[src/rtl/rom_arbiter.sv]
`default_nettype none
// ============================================================================
//  Module      : rom_arbiter
//  Description : Clocked front end sharing one asynchronous byte-wide ROM
//                between two requesters with round-robin arbitration.
//                The ROM address is registered and the active-low strobes
//                are driven for WAIT_STATES+1 clocks. The byte is then
//                latched into the granted requester's data register, and a
//                one-cycle acknowledge is pulsed. One turnaround cycle with
//                the strobes high follows every access.
//  Ports       : CLK/RST            clock, synchronous active-high reset
//                REQn/ADDRn         level request and address, port n
//                ACKn/DATAn         one-cycle ack and last byte, port n
//                ROM_A/ROM_CS_bar/ROM_OE_bar/ROM_WE_bar/ROM_Q  ROM bus
//                BUSY               high whenever not idle
//  Revision    : 1.0  initial release
// ============================================================================
module rom_arbiter #(
    parameter int ADDR_WIDTH  = 15,
    parameter int WAIT_STATES = 2     // legal range 0..15
) (
    input  logic                  CLK,
    input  logic                  RST,
    input  logic                  REQ0,
    input  logic [ADDR_WIDTH-1:0] ADDR0,
    output logic                  ACK0,
    output logic [7:0]            DATA0,
    input  logic                  REQ1,
    input  logic [ADDR_WIDTH-1:0] ADDR1,
    output logic                  ACK1,
    output logic [7:0]            DATA1,
    output logic [ADDR_WIDTH-1:0] ROM_A,
    output logic                  ROM_CS_bar,
    output logic                  ROM_OE_bar,
    output logic                  ROM_WE_bar,
    input  logic [7:0]            ROM_Q,
    output logic                  BUSY
);

    localparam logic [1:0] c_ST_IDLE   = 2'd0;
    localparam logic [1:0] c_ST_ACCESS = 2'd1;
    localparam logic [1:0] c_ST_DONE   = 2'd2;
    localparam logic [3:0] c_WAIT      = 4'(WAIT_STATES);

    logic [1:0]            r_state;
    logic [3:0]            r_cnt;
    logic                  r_gnt;
    logic                  r_last;
    logic [ADDR_WIDTH-1:0] r_rom_a;
    logic                  r_cs_n;
    logic                  r_oe_n;
    logic                  r_ack0;
    logic                  r_ack1;
    logic [7:0]            r_data0;
    logic [7:0]            r_data1;

    logic                  w_req_any;
    logic                  w_sel;

    assign w_req_any = REQ0 | REQ1;
    // On a tie the requester that did not win last time gets the bus;
    // otherwise whichever requester is asking wins.
    assign w_sel     = (REQ0 & REQ1) ? ~r_last : REQ1;

    always_ff @(posedge CLK) begin
        if (RST) begin
            r_state <= c_ST_IDLE;
            r_cnt   <= 4'd0;
            r_gnt   <= 1'b0;
            r_last  <= 1'b1;      // requester 0 wins the first tie
            r_rom_a <= '0;
            r_cs_n  <= 1'b1;
            r_oe_n  <= 1'b1;
            r_ack0  <= 1'b0;
            r_ack1  <= 1'b0;
            r_data0 <= 8'd0;
            r_data1 <= 8'd0;
        end else begin
            case (r_state)
                c_ST_IDLE: begin
                    if (w_req_any) begin
                        r_gnt   <= w_sel;
                        r_last  <= w_sel;
                        r_rom_a <= w_sel ? ADDR1 : ADDR0;
                        r_cs_n  <= 1'b0;
                        r_oe_n  <= 1'b0;
                        r_cnt   <= c_WAIT;
                        r_state <= c_ST_ACCESS;
                    end
                end
                c_ST_ACCESS: begin
                    if (r_cnt != 4'd0) begin
                        r_cnt <= r_cnt - 4'd1;
                    end else begin
                        if (r_gnt) begin
                            r_data1 <= ROM_Q;
                            r_ack1  <= 1'b1;
                        end else begin
                            r_data0 <= ROM_Q;
                            r_ack0  <= 1'b1;
                        end
                        r_cs_n  <= 1'b1;
                        r_oe_n  <= 1'b1;
                        r_state <= c_ST_DONE;
                    end
                end
                c_ST_DONE: begin
                    // Turnaround cycle: strobes already high, ack ends here.
                    r_ack0  <= 1'b0;
                    r_ack1  <= 1'b0;
                    r_state <= c_ST_IDLE;
                end
                default: begin
                    r_state <= c_ST_IDLE;
                end
            endcase
        end
    end

    assign ACK0       = r_ack0;
    assign ACK1       = r_ack1;
    assign DATA0      = r_data0;
    assign DATA1      = r_data1;
    assign ROM_A      = r_rom_a;
    assign ROM_CS_bar = r_cs_n;
    assign ROM_OE_bar = r_oe_n;
    assign ROM_WE_bar = 1'b1;
    assign BUSY       = (r_state != c_ST_IDLE);

endmodule
`default_nettype wire

[config.mk]
export PLATFORM = ihp-sg13g2
export DESIGN_NAME = rom_arbiter
export DESIGN_NICKNAME = d
export VERILOG_FILES = /design/src/rtl/rom_arbiter.sv
export SDC_FILE = /design/constraint.sdc
export NUM_CORES = 1
export LEC_CHECK = 0
export BUFFER_PORTS_ARGS = -buffer_cell sg13g2_buf_1
export CORE_AREA = 22 22 113 116
export DETAILED_ROUTE_END_ITERATION = 6
export DIE_AREA = 0 0 135 138
export PLACE_DENSITY_LB_ADDON = 0.2
export SYNTH_ARGS = -nofsm -noshare
export SYNTH_HDL_FRONTEND = slang
export SYNTH_SLANG_ARGS = --single-unit
[constraint.sdc]
create_clock -name CLK -period 0.9 [get_ports CLK]
set_input_delay 0.09 -clock CLK [delete_from_list [all_inputs] [get_ports CLK]]
set_output_delay 0.09 -clock CLK [all_outputs]
set_load 0.02 [all_outputs]
==> results of run 1 <==
-- placed cells by master (no fill, tap or decap), drive strengths merged --
| cell | n |
|---|---|
| buf | 137 |
| tiehi | 43 |
| dfrbpq | 42 |
| nand2 | 32 |
| a21oi | 22 |
| nor2 | 21 |
| nor3 | 18 |
| a221oi | 16 |
| and2 | 15 |
| nand2b | 10 |
| inv | 10 |
| nor4 | 4 |
| o21ai | 3 |
| nand3 | 3 |
| nor2b | 2 |
| or4 | 1 |
| and3 | 1 |
| a21o | 1 |
-- registers in the layout (all words and copies together), names as in the netlist --
name	flops
ACK0	1
ACK1	1
DATA0	8
DATA1	8
ROM_A	15
ROM_OE_bar	1
r_cnt	4
r_gnt	1
r_last	1
r_state	2
-- cell type report --
type	instances	area share (%)
repair buffers	128	21.5
tie cells	43	6.09
multi-input cells	149	28.5
clock buffers	9	2.55
clock inverters	6	0.637
inverters	4	0.460
flip-flops and latches	42	40.3
-- repair_timing --
action | CTS | global route
endpoints found under the setup margin | 26 | 34
gates resized for setup | 6 | 26
endpoints found under the hold margin | 0 | 0
setup buffers | 8 | 4
pin swaps | 8 | 11
-- worst max path at each step --
stage / from / endpoint / slack [ns]
final: r_cnt[2]$_SDFFE_PP0P_ / DATA0[5]$_SDFFE_PP0P_ / -0.11
after CTS: r_cnt[1]$_SDFFE_PP0P_ / DATA0[2]$_SDFFE_PP0P_ / -0.12
after detailed placement: r_cnt[3]$_SDFFE_PP0P_ / DATA0[2]$_SDFFE_PP0P_ / -0.13
after global routing: r_cnt[2]$_SDFFE_PP0P_ / DATA0[6]$_SDFFE_PP0P_ / -0.17
after global placement: r_cnt[0]$_SDFFE_PP0P_ / DATA1[7]$_SDFFE_PP0P_ / -0.05
after floorplan: r_cnt[2]$_SDFFE_PP0P_ / DATA0[7]$_SDFFE_PP0P_ / -0.1
-- power breakdown --
group / internal [mW] / switching (mW)
Sequential: 2.72 / 0.0508
Combinational: 0.368 / 0.447
Clock: 0.388 / 0.439
-- cells by family after synthesis --
| logic type | share of synthesized area (%) |
|---|---|
| flops | 56.9 |
| compound gates | 13.2 |
| simple gates | 25.1 |
| buf+inv | 4.61 |
| other cells | 0.201 |
-- per-layer routing --
metal   wire length [um]  up-vias  part of all wire [%]
Metal5                 0        -                     0
Metal3              3160       24                    37
Metal4               148        0                   1.7
Metal1                 -     1061                     -
Metal2              5190      847                    61
-- through the flow --
stage	total power [mW]	hold slack, ns	setup slack [ns]	TNS (ns)
2_1_floorplan	3.21	0.195	-0.0951	-0.725
3_3_place_gp	3.48	0.272	-0.0548	-0.626
3_5_place_dp	3.50	0.275	-0.126	-1.13
4_1_cts	4.36	0.0335	-0.121	-1.39
5_1_grt	4.61	0.0261	-0.173	-2.57
6_report	4.42	0.0408	-0.112	-1.36
-- worst reg2reg max path: stages, from the launching register on --
cell,delay [ns]
sg13g2_dfrbpq_2,0.20
sg13g2_or4_1,0.24
sg13g2_nor3_2,0.14
sg13g2_buf_2,0.12
sg13g2_buf_8,0.08
sg13g2_nand2b_1,0.08
sg13g2_a21oi_2,0.05
==> results.env, run 1 <==
CLK_PIN_SLEW_NS=0.05
REG2REG_DEPTH=6
SYNTH_CELL_TYPE_COUNT=24
WORSTMARGINPINSLEW_NS=0.168
WORSTHOLDENDPOINT='DATA0[6]$_SDFFE_PP0P_'
NUM_TAP_CELLS=0
ANTENNA_CELLS_INSERTED=0
LAYOUT.CELLS.NON_FILLER=381
DRT_FIRST_PASS_ITERS=4
WORST-PATH-STAGES=6
WORST-ENDPOINT-ARRIVAL_NS=1.13
GLOBAL_ROUTE.USAGE.METAL4_PCT=0
TRITONCTS.NUM_BUFFERS=9
GRTUSAGEMETAL3_PCT=8.23
SYNTH-WARNING-COUNT=1
DETAIL_ROUTE.DRC_VIOLATIONS=0
PLACEMENT_ROWS=24
IR_WORST_VDD_mV=6.85
ROUTED-VIA-COUNT=1932
WORST_CLOCK_SKEW_NS=0.00511
DESIGN.FINAL.NETS=419
CRITPATHREQUIREDTIME_NS=1.01
FIRST_PASS_GRT_WIRE_LENGTH_MM=13.0
SYNTH_TOP_AREA_CELL='sg13g2_dfrbpq_1'
POST_ROUTE_CELLS_DRIVE_ABOVE_1_SHARE_PCT=13.9
MULTI_INPUT_COMB_AREA_MM2=0.00146
CORE_REGION_AREA_MM2=0.00823
STATIC_LEAK_nW=213
FINALCRITICALPERIOD_NS=1.01
GLOBALROUTE.BUSIESTLAYER='Metal2'
SYNTH.CELL_AREA_MM2=0.00362
POST_SYNTH_MAIN_AREA_CONTRIBUTORS='sg13g2_dfrbpq_1 (57%), sg13g2_a221oi_1 (6.4%), sg13g2_nand2_1 (6.0%)'
POST-SYNTH-TOP-AREA-FRACTION_PCT=56.9
CLK_PATH_BUF_DEPTH=2
VIAS_PER_CELL=5.07
BOUNDARYPINS=79
SETUP_VIOLATIONS=17
DIE-AREA_MM2=0.0186
HOLD_PATH_CLASS='input pin to register'
FINAL_HOLD_VIOL_COUNT=0
WORST_HOLD_STARTPOINT='ROM_Q[6]'
DRT_ITER0_DRC=89
FINISH.INSTANCE_AREA_MM2=0.00513
POST_DP_CELL_AREA_MM2=0.00471
WHS_PATH_DEPTH=3
CRIT_PATH_MAX_FANOUT=7
ORDERED_CELL_LIST_FOR_THE_CRITICAL_PATH='or4_1 -> nor3_2 -> buf_2 -> buf_8 -> nand2b_1 -> a21oi_2'
PLACED_CELLS_INCL_TAPS=356
POSTSYNTHCELLCOUNT=213
SYNTH.TOP_CELLS.BY_COUNT='sg13g2_dfrbpq_1 (42), sg13g2_nand2_1 (30), sg13g2_a21oi_1 (21)'
REG2REG_SETUP_SLACK_NS=-0.11
CRITICAL_PATH.MAX_STAGE_DELAY_NS=0.24
REGTOREGSTARTPOINT='r_cnt[2]$_SDFFE_PP0P_'
WORST-SETUP-PATH-TYPE='register to register'
DRV_FANOUT=0
SETUP_WS_NS=-0.112
PLACE.PORT_BUFFERS=77
VIAS_IN_THE_FIRST_GLOBAL_ROUTE=2014
ROOT_BUFFER='sg13g2_buf_4'
GRT_MAX_DEGREE=9
CRITICAL_PATH.SLOWEST_CELL='sg13g2_or4_1'
SYNTH-SEQ-CELLS=42
SYNTH_FLOP_CELL='sg13g2_dfrbpq_1'
INSERTION_DELAY_NS=0.23
HTREEDEPTH=3
SYNTH_AREA_PER_CELL_UM2=17.0
CP-START-KIND='register'
PATH_DELAY_FAMILY='simple AND/OR/NAND/NOR gates'
OUTCOME='complete, but fails checks'
CTS_TREE='done'
ACHIEVABLE-FREQUENCY_GHz=0.988
WIRELENGTH_MM=8.50
CRITICAL_PATH.ENDPOINT_TYPE='register'
TOTAL_ROUTING_USAGE_REPORTED_BY_GLOBAL_ROUTING_PCT=6.37
ROUTE.ANTENNA.REMAINING_NETS=0
SYN_TO_FINAL_GROWTH_PCT=41.7
SYNTH_SEQUENTIAL_AREA_RATIO_PCT=56.9
SLEW_HEADROOM_PCT=93.3
FF_LATCH_AREA_MM2=0.00206
HPWLAFTERDP_MM=6.72
FINAL-MAX-SLEW-VIOLATION-COUNT=0
TIMING.RR.END='DATA0[5]$_SDFFE_PP0P_'
FINAL_CORE_UTILIZATION_PCT=62.3
PERIOD_SHARE_PCT=112
OVERFLOW=0
NUMBER_OF_ANTENNA_VIOLATIONS_AT_THE_FIRST_CHECK_IN_GLOBAL_ROUTING=0
POWER_DENSITY_mW_PER_MM2=861
VERTICAL_EXTENT_OF_THE_DIE_UM=138
FILLER_CELL_COUNT=473
CRIT_BUF_INV=2
EFFECTIVE_UTILIZATION_AT_FLOORPLAN_PCT=44.0
RSZ0062_AT_GRT='yes'
FAILED_CHECKS='negative setup slack'
CLOCK_SINKS=42
AVGROUTEDWIREPERCELL_UM=22.3
POSTCTSHOLDBUFS=0
ROUTABILITYCONGESTION=0.498
MAXCAPVIOLCOUNT=0
GRTUSAGEMETAL2_PCT=18.4
YOSYS.CELL_COUNT.TOP_TYPE='sg13g2_dfrbpq_1'
HORIZONTAL_DIE_DIMENSION_UM=135
No activity file was read; power rests on OpenSTA's default activity.
==> inputs of run 2 (changes only) <==
--- a/config.mk
+++ b/config.mk
@@ -6,9 +6,11 @@
 export NUM_CORES = 1
 export LEC_CHECK = 0
 export BUFFER_PORTS_ARGS = -buffer_cell sg13g2_buf_1
-export CORE_AREA = 22 22 113 116
+export CELL_PAD_IN_SITES_DETAIL_PLACEMENT = 0
+export CELL_PAD_IN_SITES_GLOBAL_PLACEMENT = 1
+export CORE_AREA = 22 22 125 128
 export DETAILED_ROUTE_END_ITERATION = 6
-export DIE_AREA = 0 0 135 138
+export DIE_AREA = 0 0 147 150
 export PLACE_DENSITY_LB_ADDON = 0.2
 export SYNTH_ARGS = -nofsm -noshare
 export SYNTH_HDL_FRONTEND = slang
==> results.env, run 2 (synthesis gave the netlist of run 1 again) <==
WORST-ENDPOINT-ARRIVAL_NS=1.05  # was 1.13 ns
DESIGN.FINAL.NETS=416  # was 419
ROUTABILITYCONGESTION=0.541  # was 0.498
POST_DP_CELL_AREA_MM2=0.00471  # unchanged
CRITICAL_PATH.MAX_STAGE_DELAY_NS=0.20  # was 0.24 ns
FINAL_HOLD_VIOL_COUNT=0  # unchanged
INSERTION_DELAY_NS=0.23  # about the same
MAXCAPVIOLCOUNT=0  # unchanged
FAILED_CHECKS='negative setup slack'  # unchanged
DIE-AREA_MM2=0.0221  # was 0.0186 mm2
ORDERED_CELL_LIST_FOR_THE_CRITICAL_PATH='nor4_2 -> buf_2 -> and3_1 -> buf_8 -> nand2_1 -> a21oi_2'  # was or4_1 -> nor3_2 -> buf_2 -> buf_8 -> nand2b_1 -> a21oi_2
HTREEDEPTH=3  # unchanged
REGTOREGSTARTPOINT='r_cnt[2]$_SDFFE_PP0P_'  # unchanged
AVGROUTEDWIREPERCELL_UM=23.3  # was 22.3 um
ROUTED-VIA-COUNT=1884  # was 1932
CP-START-KIND='register'  # unchanged
ACHIEVABLE-FREQUENCY_GHz=1.06  # was 0.988 GHz
SYN_TO_FINAL_GROWTH_PCT=44.4  # was 41.7%
CLOCK_SINKS=42  # unchanged
REG2REG_DEPTH=6  # unchanged
FINALCRITICALPERIOD_NS=0.941  # was 1.01 ns
WHS_PATH_DEPTH=3  # unchanged
VIAS_IN_THE_FIRST_GLOBAL_ROUTE=2075  # was 2014
DRT_FIRST_PASS_ITERS=4  # unchanged
OUTCOME='complete, but fails checks'  # unchanged
CRITPATHREQUIREDTIME_NS=1.01  # about the same
HPWLAFTERDP_MM=6.83  # was 6.72 mm
VIAS_PER_CELL=4.97  # was 5.07
CRIT_START='r_cnt[2]$_SDFFE_PP0P_'  # unchanged
RSZ0062_AT_GRT='yes'  # unchanged
IR_WORST_VDD_mV=8.92  # was 6.85 mV
OVERFLOW=0  # unchanged
CRITICAL_PATH.SLOWEST_CELL='sg13g2_dfrbpq_2'  # was sg13g2_or4_1
ROUTE.ANTENNA.REMAINING_NETS=0  # unchanged
STATIC_LEAK_nW=346  # was 213 nW
SLEW_HEADROOM_PCT=91.7  # was 93.3%
DRV_FANOUT=0  # unchanged
NUM_TAP_CELLS=0  # unchanged
PLACEMENT_ROWS=27  # was 24
HORIZONTAL_DIE_DIMENSION_UM=147  # was 135 um
FILLER_CELL_COUNT=658  # was 473
VERTICAL_EXTENT_OF_THE_DIE_UM=150  # was 138 um
WORST-SETUP-PATH-TYPE='register to register'  # unchanged
HOLD_PATH_CLASS='input pin to register'  # unchanged
WORSTHOLDENDPOINT='DATA0[7]$_SDFFE_PP0P_'  # was DATA0[6]$_SDFFE_PP0P_
FIRST_PASS_GRT_WIRE_LENGTH_MM=13.9  # was 13.0 mm
PERIOD_SHARE_PCT=105  # was 112%
PLACE.PORT_BUFFERS=77  # unchanged
PRE_CTS_WS_NS=-0.0730  # was -0.126 ns
REG2REG_SETUP_SLACK_NS=-0.04  # was -0.11 ns
TIMING.RR.END='DATA1[7]$_SDFFE_PP0P_'  # was DATA0[5]$_SDFFE_PP0P_
FINAL_COMMON_CELL='sg13g2_buf_1'  # unchanged
CRIT_PATH_MAX_FANOUT=8  # was 7
CRITICAL_PATH.ENDPOINT_TYPE='register'  # unchanged
PATH_DELAY_FAMILY='simple AND/OR/NAND/NOR gates'  # unchanged
FINISH.INSTANCE_AREA_MM2=0.00523  # was 0.00513 mm2
EFFECTIVE_UTILIZATION_AT_FLOORPLAN_PCT=34.5  # was 44.0%
GRT_MAX_DEGREE=9  # unchanged
CRIT_BUF_INV=2  # unchanged
WORST_HOLD_STARTPOINT='ROM_Q[7]'  # was ROM_Q[6]
LEADING_CELL_TYPES_IN_THE_LAYOUT_FILL_AND_TAPS_EXCLUDED='sg13g2_buf_1 (102), sg13g2_tiehi (43), sg13g2_dfrbpq_1 (37)'  # was sg13g2_buf_1 (108), sg13g2_tiehi (43), sg13g2_dfrbpq_1 (38)
DRT_ITER0_DRC=73  # was 89
LARGEST_REG_FLOPS=15  # unchanged
ANTENNA_CELLS_INSERTED=0  # unchanged
DETAIL_ROUTE.DRC_VIOLATIONS=0  # unchanged
CTS_TREE='done'  # unchanged
SETUP_VIOLATIONS=17  # unchanged
CLK_PATH_BUF_DEPTH=2  # unchanged
TOTAL_POWER_mW=4.42  # about the same
POST_ROUTE_CELLS_DRIVE_ABOVE_1_SHARE_PCT=21.1  # was 13.9%
SETUP_WS_NS=-0.0406  # was -0.112 ns
CORE_REGION_AREA_MM2=0.0105  # was 0.00823 mm2
TOTAL_ROUTING_USAGE_REPORTED_BY_GLOBAL_ROUTING_PCT=5.72  # was 6.37%
WIRELENGTH_MM=8.84  # was 8.50 mm
BOUNDARYPINS=79  # unchanged
POWER_DENSITY_mW_PER_MM2=846  # was 861 mW/mm2
CLK_PIN_SLEW_NS=0.05  # about the same
WORST_CLOCK_SKEW_NS=0.00258  # was 0.00511 ns
POSTCTSHOLDBUFS=0  # unchanged
ROOT_BUFFER='sg13g2_buf_4'  # unchanged
TRITONCTS.NUM_BUFFERS=9  # unchanged
WORSTMARGINPINSLEW_NS=0.208  # was 0.168 ns
FINAL-MAX-SLEW-VIOLATION-COUNT=0  # unchanged
NUMBER_OF_ANTENNA_VIOLATIONS_AT_THE_FIRST_CHECK_IN_GLOBAL_ROUTING=0  # unchanged
## run 2: changes by cell type in the layout (fill, tap and decap cells not counted), moves of 2 or more
cell	change
sg13g2_a21oi_1	-6
sg13g2_a21oi_2	+6
sg13g2_buf_1	-6
sg13g2_buf_2	+2
sg13g2_buf_4	+4
sg13g2_buf_8	-3
sg13g2_nand2_1	-13
sg13g2_nand2_2	+13
sg13g2_nor2_1	-2
sg13g2_nor2_2	+2
## run 2: worst max path at each step
stage | end | slack (ns) | cells past startpoint
floorplan | DATA0[7]$_SDFFE_PP0P_ | -0.1 | 5
global placement | DATA1[5]$_SDFFE_PP0P_ | -0.09 | 6
detailed placement | DATA1[5]$_SDFFE_PP0P_ | -0.07 | 6
CTS | DATA1[4]$_SDFFE_PP0P_ | -0.05 | 6
global route | DATA1[4]$_SDFFE_PP0P_ | -0.11 | 6
finish | DATA1[7]$_SDFFE_PP0P_ | -0.04 | 6
## run 2: area by class of cell
type / count / area [um2] / area share [%]
clock buffers: 10 / 138 / 2.64
tie cells: 43 / 312 / 5.97
inverters: 4 / 23.6 / 0.451
flip-flops and latches: 42 / 2070 / 39.5
repair buffers: 125 / 1100 / 21.1
clock inverters: 6 / 32.7 / 0.625
multi-input cells: 149 / 1550 / 29.7
## run 2: worst reg2reg max path, stage delays in order, from the launching register on
cell and delay (ns):
sg13g2_dfrbpq_2 0.20, sg13g2_nor4_2 0.14, sg13g2_buf_2 0.11, sg13g2_and3_1 0.14, sg13g2_buf_8 0.10, sg13g2_nand2_1 0.07, sg13g2_a21oi_2 0.06
## run 2: metal layers
layer	vias up	wire length [um]	GRT usage [%]	share of wire, %
Metal5	-	0	0	0
Metal3	25	3510	8.30	40
Metal1	1052	-	-	-
Metal4	0	103	0	1.2
Metal2	807	5220	15.5	59
## run 2: per-stage QoR
stage	setup TNS (ns)	std cells	util [%]	hold slack (ns)
after floorplan	-0.725	255	-	0.195
after global placement	-0.881	354	44.9	0.273
after detailed placement	-1.05	354	44.9	0.273
after CTS	-0.638	375	47.5	0.0244
after global routing	-1.90	379	49.8	0.0285
final	-0.527	379	49.8	0.0452
## run 2: report_power, final
group	switching, mW	total, mW	internal (mW)
Sequential	0.0552	2.78	2.72
Clock	0.455	0.856	0.400
Combinational	0.440	0.789	0.349
## run 2: timing repair
action	CTS	global route
endpoints found under the setup margin	20	39
setup buffers	5	5
pin swaps	8	20
gates cloned	0	0
gates resized for setup	13	39
==> inputs of run 3 (changes only) <==
--- a/config.mk
+++ b/config.mk
@@ -8,9 +8,9 @@
 export BUFFER_PORTS_ARGS = -buffer_cell sg13g2_buf_1
 export CELL_PAD_IN_SITES_DETAIL_PLACEMENT = 0
 export CELL_PAD_IN_SITES_GLOBAL_PLACEMENT = 1
-export CORE_AREA = 22 22 125 128
+export CORE_AREA = 25 25 147 150
 export DETAILED_ROUTE_END_ITERATION = 6
-export DIE_AREA = 0 0 147 150
+export DIE_AREA = 0 0 172 175
 export PLACE_DENSITY_LB_ADDON = 0.2
 export SYNTH_ARGS = -nofsm -noshare
 export SYNTH_HDL_FRONTEND = slang
==> results.env, run 3 (synthesis gave the netlist of run 1 again) <==
SYN_TO_FINAL_GROWTH_PCT=50.6  # was 44.4%
OUTCOME='complete, but fails checks'  # unchanged
TRITONCTS.NUM_BUFFERS=9  # unchanged
CORE_REGION_AREA_MM2=0.0147  # was 0.0105 mm2
WORSTMARGINPINSLEW_NS=0.244  # was 0.208 ns
GLOBAL_ROUTE.USAGE.METAL4_PCT=0  # unchanged
ACHIEVABLE-FREQUENCY_GHz=1.02  # was 1.06 GHz
TIMING.SETUP.TNS_NS=-0.979  # was -0.527 ns
TOTAL_ROUTING_USAGE_REPORTED_BY_GLOBAL_ROUTING_PCT=4.14  # was 5.72%
HORIZONTAL_DIE_DIMENSION_UM=172  # was 147 um
HTREEDEPTH=3  # unchanged
PERIOD_SHARE_PCT=109  # was 105%
WIRELENGTH_MM=9.25  # was 8.84 mm
ANTENNA_CELLS_INSERTED=0  # unchanged
GRTUSAGEMETAL3_PCT=7.28  # was 8.30%
CRITICAL_PATH.MAX_STAGE_DELAY_NS=0.22  # was 0.20 ns
LEADING_CELL_TYPES_IN_THE_LAYOUT_FILL_AND_TAPS_EXCLUDED='sg13g2_buf_1 (108), sg13g2_tiehi (43), sg13g2_dfrbpq_1 (37)'  # was sg13g2_buf_1 (102), sg13g2_tiehi (43), sg13g2_dfrbpq_1 (37)
IR_WORST_VDD_mV=9.37  # was 8.92 mV
LARGEST_REG_FLOPS=15  # unchanged
FINAL_HOLD_VIOL_COUNT=0  # unchanged
DRV_FANOUT=0  # unchanged
ROUTABILITYCONGESTION=0.526  # was 0.541
OVERFLOW=0  # unchanged
DETAIL_ROUTE.DRC_VIOLATIONS=0  # unchanged
FINAL_COMMON_CELL='sg13g2_buf_1'  # unchanged
GLOBALROUTE.BUSIESTLAYER='Metal2'  # unchanged
DRT_FIRST_PASS_ITERS=4  # unchanged
CLK_PIN_SLEW_NS=0.05  # about the same
ORDERED_CELL_LIST_FOR_THE_CRITICAL_PATH='or4_1 -> nor3_2 -> buf_2 -> nand2b_1 -> a21oi_2'  # was nor4_2 -> buf_2 -> and3_1 -> buf_8 -> nand2_1 -> a21oi_2
WORST-ENDPOINT-ARRIVAL_NS=1.10  # was 1.05 ns
PATH_DELAY_FAMILY='simple AND/OR/NAND/NOR gates'  # unchanged
DIE-AREA_MM2=0.0301  # was 0.0221 mm2
PLACE.PORT_BUFFERS=77  # unchanged
ROUTED-VIA-COUNT=1897  # was 1884
VERTICAL_EXTENT_OF_THE_DIE_UM=175  # was 150 um
FF_LATCH_AREA_MM2=0.00207  # unchanged
FINAL-MAX-SLEW-VIOLATION-COUNT=0  # unchanged
CTS_TREE='done'  # unchanged
DRT_ITER0_DRC=49  # was 73
AVGROUTEDWIREPERCELL_UM=23.8  # was 23.3 um
ROOT_BUFFER='sg13g2_buf_4'  # unchanged
GRTUSAGEMETAL2_PCT=9.46  # was 15.5%
WORST-SETUP-PATH-TYPE='register to register'  # unchanged
SETUP_WS_NS=-0.0777  # was -0.0406 ns
PLACEMENT_ROWS=32  # was 27
FIRST_PASS_GRT_WIRE_LENGTH_MM=13.6  # was 13.9 mm
ROUTE.ANTENNA.REMAINING_NETS=0  # unchanged
SETUP_VIOLATIONS=19  # was 17
FINALCRITICALPERIOD_NS=0.978  # was 0.941 ns
WORST_CLOCK_SKEW_NS=0.00726  # was 0.00258 ns
DESIGN.FINAL.NETS=425  # was 416
BOUNDARYPINS=79  # unchanged
MAXCAPVIOLCOUNT=0  # unchanged
INSERTION_DELAY_NS=0.24  # was 0.23 ns
RSZ0062_AT_GRT='yes'  # unchanged
VIAS_PER_CELL=4.89  # was 4.97
CRITPATHREQUIREDTIME_NS=1.02  # was 1.01 ns
POST_ROUTE_CELLS_DRIVE_ABOVE_1_SHARE_PCT=27.1  # was 21.1%
CRIT_BUF_INV=1  # was 2
NUM_TAP_CELLS=0  # unchanged
GRT_MAX_DEGREE=9  # unchanged
CRITICAL_PATH.SLOWEST_CELL='sg13g2_or4_1'  # was sg13g2_dfrbpq_2
FAILED_CHECKS='negative setup slack'  # unchanged
NUMBER_OF_ANTENNA_VIOLATIONS_AT_THE_FIRST_CHECK_IN_GLOBAL_ROUTING=0  # unchanged
POWER_DENSITY_mW_PER_MM2=831  # was 846 mW/mm2
MULTI_INPUT_COMB_AREA_MM2=0.00169  # was 0.00155 mm2
HPWLAFTERDP_MM=7.42  # was 6.83 mm
VIAS_IN_THE_FIRST_GLOBAL_ROUTE=2032  # was 2075
EFFECTIVE_UTILIZATION_AT_FLOORPLAN_PCT=24.6  # was 34.5%
SLEW_HEADROOM_PCT=90.3  # was 91.7%
FILLER_CELL_COUNT=982  # was 658
PRE_CTS_WS_NS=-0.0805  # was -0.0730 ns
HOLD_PATH_CLASS='input pin to register'  # unchanged
CLK_PATH_BUF_DEPTH=2  # unchanged
TOTAL_POWER_mW=4.53  # was 4.42 mW
CLOCK_SINKS=42  # unchanged
CRIT_PATH_MAX_FANOUT=4  # was 8
CRITICAL_PATH.ENDPOINT_TYPE='register'  # unchanged
STATIC_LEAK_nW=595  # was 346 nW
CP-START-KIND='register'  # unchanged
-- run 3: cell count changes in the layout (fill, tap and decap cells not counted), moves of 3 or more --
cell,previous run,this run
sg13g2_nor2_1,16,5
sg13g2_nor4_2,1,4
sg13g2_buf_1,102,108
sg13g2_nor3_1,15,3
sg13g2_nor3_2,3,15
sg13g2_buf_2,10,15
sg13g2_buf_4,17,13
sg13g2_nor4_1,3,0
sg13g2_nor2_2,5,16
-- run 3: where the power goes --
group / internal, mW / switching, mW
Combinational: 0.391 / 0.484
Clock: 0.400 / 0.469
Sequential: 2.72 / 0.0610
Total: 3.51 / 1.01
-- run 3: timing repair --
action	CTS	global route
pin swaps	11	31
endpoints found under the setup margin	37	41
setup buffers	5	5
resized for setup	8	71
hold buffers	0	0
endpoints found under the hold margin	0	0
-- run 3: area by class of cell --
type	instances	area share, %
Clock buffer	10	2.53
Clock inverter	6	0.599
Inverter	4	0.500
Multi-Input combinational cell	149	31.0
Sequential cell	42	37.9
Tie cell	43	5.73
Timing Repair Buffer	134	21.7
-- run 3: worst paths after layout --
path	startpoint	endpoint	slack [ns]	depth (start not counted)
hold / removal	ROM_Q[4]	DATA1[4]$_SDFFE_PP0P_	0.03	3
hold reg to reg	DATA1[5]$_SDFFE_PP0P_	DATA1[5]$_SDFFE_PP0P_	0.29	2
setup reg to reg	r_cnt[1]$_SDFFE_PP0P_	DATA0[7]$_SDFFE_PP0P_	-0.08	5
setup / recovery	r_cnt[1]$_SDFFE_PP0P_	DATA0[7]$_SDFFE_PP0P_	-0.08	5
-- run 3: worst register-to-register path, delay by kind of cell, from the launching register on --
family / cells / stage delay (ns)
buffers and inverters: 1 / 0.14
AOI/OAI and AO/OA: 1 / 0.05
DFF: 1 / 0.19
and+or+nand+nor: 3 / 0.48
-- run 3: layer usage --
layer,wire [um],part of all wire [%],vias to the layer above
Metal5,0,0,-
Metal4,31,0.34,0
Metal1,-,-,1073
Metal3,4500,49,4
Metal2,4720,51,820
-- run 3: through the flow --
step / utilization, % / instances / hold WS [ns] / instance area [um2]
6_report: 37.1 / 388 / 0.0317 / 5450
5_1_grt: 37.1 / 388 / 0.0112 / 5450
4_1_cts: 34.1 / 384 / 0.0192 / 5020
3_5_place_dp: 32.5 / 363 / 0.276 / 4770
3_3_place_gp: 32.5 / 363 / 0.275 / 4770
2_1_floorplan: - / 255 / 0.195 / 3930
